**config.mk**
```make
export PLATFORM = asap7
export DESIGN_NAME = mmu_result_drain
export DESIGN_NICKNAME = d
export VERILOG_FILES = /design/src/rtl/mmu_result_drain_pkg.sv /design/src/rtl/mmu_result_drain_fifo.sv /design/src/rtl/mmu_result_drain.sv
export SDC_FILE = /design/constraint.sdc
export NUM_CORES = 1
export LEC_CHECK = 0
export BUFFER_PORTS_ARGS = -buffer_cell BUFx2_ASAP7_75t_R
export CORE_MARGIN = 1
export CORE_UTILIZATION = 61
export CORNER = BC
export DETAILED_ROUTE_END_ITERATION = 7
export PLACE_DENSITY = 0.83
export SLEW_MARGIN = 20
export SYNTH_ARGS = -nofsm -noshare
export SYNTH_HDL_FRONTEND = slang
export SYNTH_SLANG_ARGS = --single-unit
```
**constraint.sdc**
```tcl
# times in ps, capacitances in fF
create_clock -name clk -period 505 [get_ports clk]
set_input_delay 50.5 -clock clk [delete_from_list [all_inputs] [get_ports clk]]
set_output_delay 50.5 -clock clk [all_outputs]
set_load 10 [all_outputs]
```
**src/rtl/mmu_result_drain_pkg.sv**
```systemverilog
// mmu_result_drain_pkg: shared defaults and drain FSM state type
package mmu_result_drain_pkg;
  localparam int ACC_WIDTH_DEF = 32;
  typedef enum logic [1:0] {IDLE, LOAD, STREAM} drain_state_t;
endpackage

```
**src/rtl/mmu_result_drain_fifo.sv**
```systemverilog
// mmu_result_drain_fifo: synchronous row FIFO with simultaneous push/pop
module mmu_result_drain_fifo #(
  parameter int W     = 8,
  parameter int DEPTH = 4
) (
  input  logic         clk,
  input  logic         rst,
  input  logic         push,
  input  logic         pop,
  input  logic [W-1:0] din,
  output logic [W-1:0] dout,
  output logic         full,
  output logic         empty
);
  localparam int AW = $clog2(DEPTH);
  logic [W-1:0] mem [DEPTH];
  logic [AW-1:0] wr_ptr, rd_ptr;
  logic [AW:0] count;
  logic do_push, do_pop;
  assign do_pop  = pop & ~empty;
  assign do_push = push & (~full | do_pop);
  assign full    = count == (AW+1)'(DEPTH);
  assign empty   = count == '0;
  assign dout    = mem[rd_ptr];
  always_ff @(posedge clk) begin
    if (rst) begin
      wr_ptr <= '0;
      rd_ptr <= '0;
      count  <= '0;
    end else begin
      if (do_push) begin
        mem[wr_ptr] <= din;
        wr_ptr      <= wr_ptr + 1'b1;
      end
      if (do_pop) rd_ptr <= rd_ptr + 1'b1;
      count <= count + (AW+1)'(do_push) - (AW+1)'(do_pop);
    end
  end
endmodule

```
**src/rtl/mmu_result_drain.sv**
```systemverilog
// mmu_result_drain: deskews the systolic result bus into rows and buffers them for a consumer
module mmu_result_drain
  import mmu_result_drain_pkg::*;
#(
  parameter int SIZE       = 4,
  parameter int ACC_WIDTH  = ACC_WIDTH_DEF,
  parameter int PIPE_LAT   = 4,
  parameter int FIFO_DEPTH = 4,
  parameter int IDX_W      = 16
) (
  input  logic                      clk,
  input  logic                      rst,
  input  logic                      control,
  input  logic                      in_valid,
  input  logic [SIZE*ACC_WIDTH-1:0] acc_out,
  output logic                      out_valid,
  input  logic                      out_ready,
  output logic [SIZE*ACC_WIDTH-1:0] out_row,
  output logic [IDX_W-1:0]          out_idx,
  output logic                      busy,
  output logic                      overflow,
  output logic [IDX_W-1:0]          drop_count,
  output logic                      proto_err
);
  localparam int TAG_LEN = PIPE_LAT + SIZE - 1;
  localparam int RW      = SIZE * ACC_WIDTH;
  logic [TAG_LEN-1:0] tag;
  logic [RW-1:0] row_in, row_out;
  logic [IDX_W-1:0] row_idx, idx_out;
  logic push, pop, full, empty;
  drain_state_t state;
  assign push      = tag[TAG_LEN-1];
  assign out_valid = ~empty;
  assign pop       = out_valid & out_ready;
  assign out_row   = out_valid ? row_out : '0;
  assign out_idx   = out_valid ? idx_out : '0;
  assign busy      = |tag | ~empty;
  for (genvar j = 0; j < SIZE; j++) begin : g_col
    if (j == SIZE - 1) begin : g_direct
      assign row_in[ACC_WIDTH*(j+1)-1 -: ACC_WIDTH] = acc_out[ACC_WIDTH*(j+1)-1 -: ACC_WIDTH];
    end else begin : g_dl
      logic [ACC_WIDTH-1:0] dl [SIZE-1-j];
      always_ff @(posedge clk) begin
        if (rst) begin
          for (int i = 0; i < SIZE - 1 - j; i++) dl[i] <= '0;
        end else begin
          dl[0] <= acc_out[ACC_WIDTH*(j+1)-1 -: ACC_WIDTH];
          for (int i = 1; i < SIZE - 1 - j; i++) dl[i] <= dl[i-1];
        end
      end
      assign row_in[ACC_WIDTH*(j+1)-1 -: ACC_WIDTH] = dl[SIZE-2-j];
    end
  end
  always_ff @(posedge clk) begin
    if (rst) begin
      state      <= IDLE;
      tag        <= '0;
      row_idx    <= '0;
      overflow   <= 1'b0;
      drop_count <= '0;
      proto_err  <= 1'b0;
    end else begin
      tag       <= {tag[TAG_LEN-2:0], in_valid & ~control};
      proto_err <= proto_err | (in_valid & control);
      row_idx   <= (state == LOAD && !control) ? '0 : row_idx + IDX_W'(push);
      if (push & full & ~pop) begin
        overflow   <= 1'b1;
        drop_count <= &drop_count ? drop_count : drop_count + 1'b1;
      end
      state <= state == IDLE ? (control ? LOAD : in_valid ? STREAM : IDLE) :
               state == LOAD ? (control ? LOAD : STREAM) :
               control ? LOAD : (~|tag & ~in_valid) ? IDLE : STREAM;
    end
  end
  mmu_result_drain_fifo #(.W(IDX_W + RW), .DEPTH(FIFO_DEPTH)) u_fifo (
    .clk   (clk),
    .rst   (rst),
    .push  (push),
    .pop   (pop),
    .din   ({row_idx, row_in}),
    .dout  ({idx_out, row_out}),
    .full  (full),
    .empty (empty)
  );
endmodule
```
==> results of run 1 <==
[report_power, final]
group	switching, W	internal [W]	total (W)
registers	0.000122	0.00258	0.00270
clock network	0.000885	0.00108	0.00197
logic	0.00167	0.00107	0.00274
total	0.00268	0.00473	0.00741
[worst register-to-register path: cells and delay by family, from the launching register on]
| family | cells | stage delay, ps |
|---|---|---|
| flops | 1 | 54 |
| buf+inv | 2 | 83 |
| simple gates | 2 | 120 |
| compound gates | 1 | 54 |
[repair_timing]
item	CTS	global route
endpoints found under the hold margin	206	1
hold buffers	249	1
endpoints found under the setup margin	0	29
resized for setup	0	2
[through the flow]
stage	cells	area [um2]	util, %	power [W]
6_report	4357	555	67.6	0.00741
5_1_grt	4357	555	67.6	0.00755
4_1_cts	4354	554	67.5	0.00741
3_5_place_dp	4028	515	62.8	0.00547
3_3_place_gp	4028	515	62.8	0.00547
2_1_floorplan	3734	504	-	0.00494
[routing by layer]
metal	global-route usage, %	vias to the layer above	part of all wire [%]
M1	-	13100	-
M2	31.1	18500	36
M3	27.9	2109	50
M4	2.32	256	11
M5	2.16	0	2.5
M6	0	0	0
M7	0	-	0
[synthesized netlist by cell type (4+ instances only)]
library cell	n
NAND2x1	410
OR4x1	13
AOI21x1	373
BUFx6f	9
DFFHQNx1	820
BUFx3	25
OR2x2	7
OA21x2	405
OA211x2	298
AND2x2	143
NOR2x1	112
INVx1	348
XOR2x2	4
OR3x1	44
NAND3x1	4
AND4x1	6
AO21x1	104
AND3x1	277
OAI21x1	11
BUFx2	292
[state kept, by name, indices dropped and copies added (netlist names), named ones only]
name           flops
u_fifo.mem       576
g_col.g_dl.dl    192
drop_count        16
row_idx           16
tag                7
u_fifo.count       3
state              2
u_fifo.rd_ptr      2
u_fifo.wr_ptr      2
overflow           1
proto_err          1
[cell type report]
type	instances	area [um2]	share of cell area [%]
inverters	349	15.3	2.76
clock inverters	11	1.55	0.279
repair buffers	610	47.5	8.56
clock buffers	66	19.0	3.42
multi-input cells	2235	224	40.5
flip-flops and latches	820	239	43.1
well taps	266	7.76	1.40
[layout by cell type (no fill, tap or decap), types with 3 or more instances in the layout]
cell	instances
DFFHQNx1	818
BUFx2	549
NAND2x1	409
OA21x2	405
AOI21x1	373
INVx1	347
OA211x2	298
AND3x1	275
AND2x2	143
NOR2x1	112
AO21x1	103
OR3x1	43
BUFx16f	42
BUFx3	36
BUFx6f	27
OR4x1	13
OAI21x1	11
BUFx12	9
OR2x2	7
INVx3	6
AND4x1	6
BUFx24	6
BUFx8	5
XOR2x2	4
INVx6	4
AOI211x1	3
XNOR2x2	3
NAND3x1	3
AO31x2	3
AND5x1	3
[how the worst max path moves through the flow]
stage | start | end | slack (ps) | depth (start not counted)
2_1_floorplan | u_fifo.count[2] | u_fifo.count[2] | 250 | 9
4_1_cts | register | out_row[62] | 23 | 5
5_1_grt | register | out_row[62] | 3 | 6
3_3_place_gp | register | out_row[60] | 101 | 5
3_5_place_dp | register | out_row[57] | 106 | 5
6_report | register | out_row[62] | 15 | 6
[cells by family (layout without fill, tap and decap cells)]
| family | count (synthesis) | after routing | synth area share, % |
|---|---|---|---|
| AND/OR/NAND/NOR | 1028 | 1028 | 18.1 |
| flip-flops | 820 | 820 | 47.5 |
| XOR/XNOR | 7 | 7 | 0.223 |
| buffers and inverters | 679 | 1036 | 8.05 |
| adder cells (fa/ha/maj) | 1 | 1 | 0.0405 |
| AO/OA/AOI/OAI | 1199 | 1199 | 26.1 |
==> flow_summary.ini, run 1 <==
[status]
status = completed

[sta]
slew_headroom_pct = 19.2
max_freq_ghz = 2.04
hold_violations = 0
worst_hold_slack_ps = 4.07
setup_slack_ps = 14.7
clock_skew_ps = 7.30
post-route-min-period_ps = 490
rsz0062_at_grt = no
post-route-period-util_pct = 97.1
worstMarginPinSlew_ps = 259
setup_tns_ps = 0
setup_viol = 0
slew_viol_final = 0

[synth]
avgSynthCellArea_um2 = 0.135
yosysTopAreaCell = DFFHQNx1
yosysSeqAreaShare_pct = 47.5
synth_flop_cell = DFFHQNx1
syn_inst = 3734
syn-cell-area_um2 = 504
yosys_warnings = 2
synth_top_area_share_pct = 47.5
synth_cell_types = 38
synth-async-reset-ratio_pct = 0
synth-seq-cells = 820
synth_fp_nets = 3868
ys_top_cells_by_area = DFFHQNx1 47%, AOI21x1 8.6%, OA21x2 8.2%, NAND2x1 7.1%, OA211x2 6.9%

[worst_setup_path]
cp_slowest_cell = DFFHQNx3
crit_family = buffers and inverters
crit_chain = INVx3 -> BUFx6f -> BUFx16f -> OA211x2 -> OA21x2 -> BUFx2
path_buf_inv = 4
worstPathRequired_ps = 455
worst_setup_path_start_kind = register
critPathArrivalTime_ps = 440
criticalPathCategory = reg -> out
rr_startpoint = u_fifo.wr_ptr[0]
r2r_end = u_fifo.mem[1][17]
cp-end-kind = output port
rrSetupSlack_ps = 178
crit_path_max_fanout = 64
slowest_delay_ps = 74
ff2ff_path_depth = 5

[routing]
antenna_left = 0
wl_m2_mm = 3.83
routedWlPerCell_um = 2.42
vias = 34000
vias_per_cell = 7.80
route.m4.wl_mm = 1.14
firstDrtPassIters = 4
drc = 0
wirelength_mm = 10.5
m3_length_mm = 5.29
drtIter0Drc = 932

[clocking]
cts_buffers = 42
root_buffer = BUFx8
clkLatencyLatePin_ps = 75
clkTransAtPathRegs_ps = 17
cts_buffer_depth = 3
cts_tree = done
htree_levels = 2
postCtsSetupBuffers = 0
clock_sinks = 820

[global_route]
grt_pass1_wl_mm = 16.1
grt-ovfl-total = 0
grt_max_degree = 101
grt_usage_pct = 13.1
grt_pass1_vias = 30700

[floorplan]
die_w_um = 30.7
coreArea_um2 = 821
row_count = 106
dieArea_um2 = 945
ios = 297
fp.dieH_um = 30.7
initial_core_util_pct = 61.4

[min_path]
worstHoldEndpoint = u_fifo.rd_ptr[0]
whs_path_depth = 3
min_from = out_ready
hp-class = in -> reg

[power_and_ir_drop]
power_density_nw_per_um2 = 13400
power_leakage_nw = 361
peakVddDrop_v = 0.00424

[final_layout]
antenna_cells = 0
fillers = 3851
syn_to_final_growth_pct = 10.1
drive_gt1_share_pct = 38.3
final_nets = 4192

[placement]
dp_slack_ps = 106
dp_hpwl_mm = 6.36
gp_congestion = 0.551
io_buffer_count = 296

[flow_run]
maxCapViolCount = 0
Note: power is estimated with default switching activity, not from simulation.
==> run 2: changes to the inputs <==
--- a/config.mk
+++ b/config.mk
@@ -6,11 +6,13 @@
 export NUM_CORES = 1
 export LEC_CHECK = 0
 export BUFFER_PORTS_ARGS = -buffer_cell BUFx2_ASAP7_75t_R
+export CELL_PAD_IN_SITES_DETAIL_PLACEMENT = 1
+export CELL_PAD_IN_SITES_GLOBAL_PLACEMENT = 1
 export CORE_MARGIN = 1
-export CORE_UTILIZATION = 61
+export CORE_UTILIZATION = 52
 export CORNER = BC
 export DETAILED_ROUTE_END_ITERATION = 7
-export PLACE_DENSITY = 0.83
+export PLACE_DENSITY_LB_ADDON = 0.1
 export SLEW_MARGIN = 20
 export SYNTH_ARGS = -nofsm -noshare
 export SYNTH_HDL_FRONTEND = slang
==> constraint.sdc (replaced) <==
# times in ps, capacitances in fF
create_clock -name clk -period 630 [get_ports clk]
set_input_delay 189 -clock clk [delete_from_list [all_inputs] [get_ports clk]]
set_output_delay 189 -clock clk [all_outputs]
set_load 10 [all_outputs]
==> flow_summary.ini, run 2 (synthesis results as in run 1) <==
[worst_setup_path]
ff2ff_path_depth = 7
crit_path_end = out_row[77]
cp_slowest_cell = DFFHQNx3
criticalPathCategory = reg -> out
crit_chain = BUFx24 -> OA211x2 -> OA21x2 -> BUFx2
crit_path_max_fanout = 104
worst_setup_path_start_kind = register
rrSetupSlack_ps = 273
cp-end-kind = output port
worstPathRequired_ps = 441
r2r_end = u_fifo.mem[2][113]
slowest_delay_ps = 95
rr_startpoint = u_fifo.wr_ptr[0]
critPathArrivalTime_ps = 432

[routing]
vias = 33200
drtIter0Drc = 760
routedWlPerCell_um = 2.84
route.m4.wl_um = 934
m3_length_mm = 5.83
antenna_left = 0
vias_per_cell = 8.05
drc = 0
wirelength_mm = 11.7
firstDrtPassIters = 4
wl_m2_mm = 4.72

[sta]
setup_tns_ps = 0
hold_violations = 0
worstMarginPinSlew_ps = 251
setup_slack_ps = 9.38
setup_viol = 0
post-route-min-period_ps = 621
slew_headroom_pct = 21.5
slew_viol_final = 0
clock_skew_ps = 8.85
max_freq_ghz = 1.61
rsz0062_at_grt = no
post-route-period-util_pct = 98.5

[placement]
io_buffer_count = 296
dp_slack_ps = 119
dp_hpwl_mm = 7.23
dp.cells = 4043
postPlaceCellArea_um2 = 515
gp_congestion = 0.558

[final_layout]
largestRegisters = u_fifo.mem x576, g_col.g_dl.dl x192
final_nets = 3938
fin_area_um2 = 537
drive_gt1_share_pct = 34.3
fillers = 6374
mostFrequentLayoutCells = 818 x DFFHQNx1, 409 x NAND2x1, 405 x OA21x2
largest_register_ffs = 576
final_common_cell = DFFHQNx1
antenna_cells = 0
layout.cells.non_filler = 4125
fin_util_pct = 56.2
syn_to_final_growth_pct = 6.59
top_register = u_fifo.mem

[power_and_ir_drop]
peakVddDrop_v = 0.00463
power_leakage_nw = 350
power_density_nw_per_um2 = 11100

[clocking]
clkTransAtPathRegs_ps = 16
cts_buffer_depth = 3
cts_tree = done
root_buffer = BUFx8
postCtsHoldBufs = 0
postCtsSetupBuffers = 0
htree_levels = 2
clkLatencyLatePin_ps = 77
clock_sinks = 820
cts_buffers = 43
cts_resized = 0

[global_route]
grt_max_degree = 145
grt_usage_pct = 12.5
grt_pass1_vias = 31900
grt-ovfl-total = 0
grt_pass1_wl_mm = 17.7

[floorplan]
row_count = 114
die_w_um = 33.1
fp.dieH_um = 33.1
initial_core_util_pct = 52.7
coreArea_um2 = 956
ios = 297
dieArea_um2 = 1100

[status]
status = completed

[min_path]
hp-class = reg -> reg

[flow_run]
maxCapViolCount = 0
-- run 2: cell types whose count changed in the layout (fill, tap and decap cells not counted), sizes merged --
cell / before / now
BUF: 676 / 423
INV: 358 / 359
-- run 2: cell type report --
cell class / count / area [um2] / area share [%]
clock buffers: 68 / 19.1 / 3.56
well taps: 286 / 8.34 / 1.55
flip-flops and latches: 820 / 239 / 44.6
multi-input cells: 2235 / 224 / 41.8
clock inverters: 12 / 1.57 / 0.293
inverters: 349 / 15.3 / 2.85
repair buffers: 355 / 28.9 / 5.38
-- run 2: where the power goes --
group / internal (W) / leakage [nW] / total [W] / switching, W
sequential: 0.00207 / 120 / 0.00216 / 0.0000921
clock: 0.000871 / 20.0 / 0.00159 / 0.000720
combinational: 0.000852 / 210 / 0.00222 / 0.00137
total: 0.00379 / 350 / 0.00598 / 0.00218
-- run 2: worst min-delay path by stage --
| stage | from | end | slack [ps] | depth (start not counted) |
|---|---|---|---|---|
| final | g_col[0].g_dl.dl[0][54] | g_col[0].g_dl.dl[0][86] | 28 | 1 |
| after global routing | g_col[0].g_dl.dl[0][47] | g_col[0].g_dl.dl[0][79] | 28 | 1 |
| after CTS | g_col[0].g_dl.dl[0][33] | g_col[0].g_dl.dl[0][65] | 28 | 1 |
| after detailed placement | g_col[0].g_dl.dl[0][20] | g_col[0].g_dl.dl[0][52] | 33 | 1 |
| after global placement | g_col[0].g_dl.dl[0][38] | g_col[0].g_dl.dl[0][70] | 33 | 1 |
| after floorplan | g_col[0].g_dl.dl[0][0] | g_col[0].g_dl.dl[0][32] | 33 | 1 |
-- run 2: critical path: cells and delay by family (launching register included) --
kind,cells,cell delay [ps]
compound gates,2,81
buf+inv,2,75
flops,1,95
-- run 2: per-layer routing --
layer	share of wire (%)	track usage (%)	vias to the layer above
M7	0	0	-
M6	0	0	0
M5	1.9	1.86	0
M4	8.0	2.72	228
M3	50	26.2	1572
M2	40	29.7	18800
M1	-	-	12600
-- run 2: stage by stage --
step | power, W | hold WS [ps]
final | 0.00598 | 27.7
after global routing | 0.00610 | 28.3
after CTS | 0.00599 | 28.4
after detailed placement | 0.00444 | 33.3
after global placement | 0.00443 | 32.9
after floorplan | 0.00396 | 32.8
==> run 3: changes to the inputs <==
--- a/config.mk
+++ b/config.mk
@@ -5,15 +5,14 @@
 export SDC_FILE = /design/constraint.sdc
 export NUM_CORES = 1
 export LEC_CHECK = 0
+export ABC_AREA = 1
 export BUFFER_PORTS_ARGS = -buffer_cell BUFx2_ASAP7_75t_R
 export CELL_PAD_IN_SITES_DETAIL_PLACEMENT = 1
 export CELL_PAD_IN_SITES_GLOBAL_PLACEMENT = 1
-export CORE_MARGIN = 1
 export CORE_UTILIZATION = 52
 export CORNER = BC
 export DETAILED_ROUTE_END_ITERATION = 7
 export PLACE_DENSITY_LB_ADDON = 0.1
-export SLEW_MARGIN = 20
 export SYNTH_ARGS = -nofsm -noshare
 export SYNTH_HDL_FRONTEND = slang
 export SYNTH_SLANG_ARGS = --single-unit
==> flow_summary.ini, run 3 <==
[worst_setup_path]
cp-end-kind = output port
crit_path_max_fanout = 42
r2r_end = u_fifo.mem[3][96]
worstPathRequired_ps = 441
ff2ff_path_depth = 7
worst_setup_path_start_kind = register
criticalPathCategory = reg -> out
rr_startpoint = u_fifo.wr_ptr[0]
critPathArrivalTime_ps = 403
rrSetupSlack_ps = 280

[global_route]
grt_max_degree = 116
grt-ovfl-total = 0
grt_pass1_vias = 30300
grt_usage_pct = 11.5
grt_pass1_wl_mm = 16.1

[sta]
slew_viol_final = 0
post-route-min-period_ps = 592
setup_tns_ps = 0
max_freq_ghz = 1.69
hold_violations = 0
clock_skew_ps = 8.68
worstMarginPinSlew_ps = 223
setup_viol = 0
rsz0062_at_grt = no
slew_headroom_pct = 30.4
post-route-period-util_pct = 93.9

[floorplan]
dieArea_um2 = 1060
ios = 297
die_w_um = 32.6
initial_core_util_pct = 52.2
row_count = 113
fp.dieH_um = 32.6
coreArea_um2 = 933

[synth]
synth_fp_nets = 3630
yosysSeqAreaShare_pct = 49.1
synth_top_cells_by_count = 820 x DFFHQNx1, 589 x AO21x1, 444 x NOR2x1
synth_top_area_share_pct = 49.1
yosysTopAreaCell = DFFHQNx1
synth_flop_cell = DFFHQNx1
avgSynthCellArea_um2 = 0.139
synth-async-reset-ratio_pct = 0
synth_cell_types = 28
yosys_warnings = 2
syn-cell-area_um2 = 487
syn_inst = 3496
synth-seq-cells = 820
yosysMostFrequentCell = DFFHQNx1
ys_top_cells_by_area = DFFHQNx1 49%, AOI21x1 11%, AO21x1 11%, NOR2x1 8.0%, NAND2x1 5.4%

[final_layout]
largestRegisters = u_fifo.mem x576, g_col.g_dl.dl x192
drive_gt1_share_pct = 20.0
antenna_cells = 0
top_register = u_fifo.mem
final_common_cell = DFFHQNx1
layout.cells.non_filler = 3957
final_nets = 3777
mostFrequentLayoutCells = 818 x DFFHQNx1, 589 x AO21x1, 444 x NOR2x1
largest_register_ffs = 576
syn_to_final_growth_pct = 6.88

[min_path]
hp-class = reg -> reg
min_from = g_col[0].g_dl.dl[0][2]
worstHoldEndpoint = g_col[0].g_dl.dl[0][34]
whs_path_depth = 1

[placement]
io_buffer_count = 296
dp.cells = 3882
dp_hpwl_mm = 6.86
gp_congestion = 0.555

[clocking]
clock_sinks = 820
cts_buffers = 42
root_buffer = BUFx8
cts_tree = done
cts_buffer_depth = 3
cts_resized = 0
clkLatencyLatePin_ps = 76
clkTransAtPathRegs_ps = 16
htree_levels = 2
postCtsSetupBuffers = 0
postCtsHoldBufs = 0

[routing]
drtIter0Drc = 579
drc = 0
vias = 30400
wirelength_mm = 10.3
routedWlPerCell_um = 2.61
firstDrtPassIters = 5
antenna_left = 0
vias_per_cell = 7.68

[power_and_ir_drop]
peakVddDrop_v = 0.00475
power_density_nw_per_um2 = 11200
power_leakage_nw = 336

[flow_run]
maxCapViolCount = 0

[status]
status = completed
-- run 3: cell count changes in the layout (fill, tap and decap cells not counted), moves of 110 or more --
| cell | change |
|---|---|
| OA211x2 | -297 |
| INVx1 | -196 |
| NAND2x1 | -110 |
| OA21x2 | -233 |
| AO21x1 | +486 |
| OAI21x1 | +125 |
| AND3x1 | -238 |
| NOR2x1 | +332 |
-- run 3: worst max-delay path by stage --
stage	from	to	slack, ps
final	register	out_row[26]	38
after global routing	register	out_row[24]	20
after CTS	register	out_row[17]	50
after detailed placement	register	out_row[15]	135
after global placement	register	out_row[19]	133
after floorplan	u_fifo.count[1]	out_idx[0]	194
-- run 3: logic make-up (layout without fill, tap and decap cells) --
group           after synthesis  count (layout)  share of synthesized area, %
simple gates                910             910                          16.6
buf+inv                     419             597                          6.02
flops                       820             820                          49.1
fa+ha+maj                     1               1                        0.0419
compound gates             1345            1345                          28.2
xor+xnor                      1               1                        0.0329
-- run 3: area by class of cell --
cell class,count,area (um2)
Tap cell,283,8.25
Clock buffer,62,16.9
Multi-Input combinational cell,2257,219
Clock inverter,13,1.12
Sequential cell,820,239
Fill cell,6133,412
Inverter,155,6.90
Timing Repair Buffer,367,29.6
-- run 3: layer usage --
| layer | GRT usage, % | routed length [um] | up-vias |
|---|---|---|---|
| M2 | 26.6 | 4100 | 17100 |
| M6 | 0 | 0 | 0 |
| M7 | 0 | 0 | - |
| M5 | 1.81 | 233 | 2 |
| M4 | 2.28 | 693 | 238 |
| M1 | - | - | 11800 |
| M3 | 25.2 | 5280 | 1192 |
-- run 3: metrics by stage --
| stage | utilization (%) | instance area, um2 | total power (W) | hold WS (ps) | setup WS [ps] |
|---|---|---|---|---|---|
| 2_1_floorplan | - | 487 | 0.00394 | 32.8 | 194 |
| 3_3_place_gp | 53.9 | 502 | 0.00442 | 32.9 | 133 |
| 3_5_place_dp | 53.9 | 502 | 0.00443 | 33.2 | 135 |
| 4_1_cts | 55.8 | 520 | 0.00584 | 27.3 | 50.4 |
| 5_1_grt | 55.8 | 520 | 0.00595 | 27.1 | 20.4 |
| 6_report | 55.8 | 520 | 0.00581 | 27.6 | 38.4 |
-- run 3: power breakdown --
part	internal (W)	switching (W)
combinational	0.000624	0.00159
sequential	0.00207	0.0000683
clock	0.000765	0.000695
total	0.00346	0.00235
-- run 3: critical path, stage by stage (launching register included) --
cell and delay, ps:
DFFHQNx3 82, INVx3 58, BUFx6f 38, AO21x1 27, AO21x1 18, AOI21x1 11, BUFx2 31
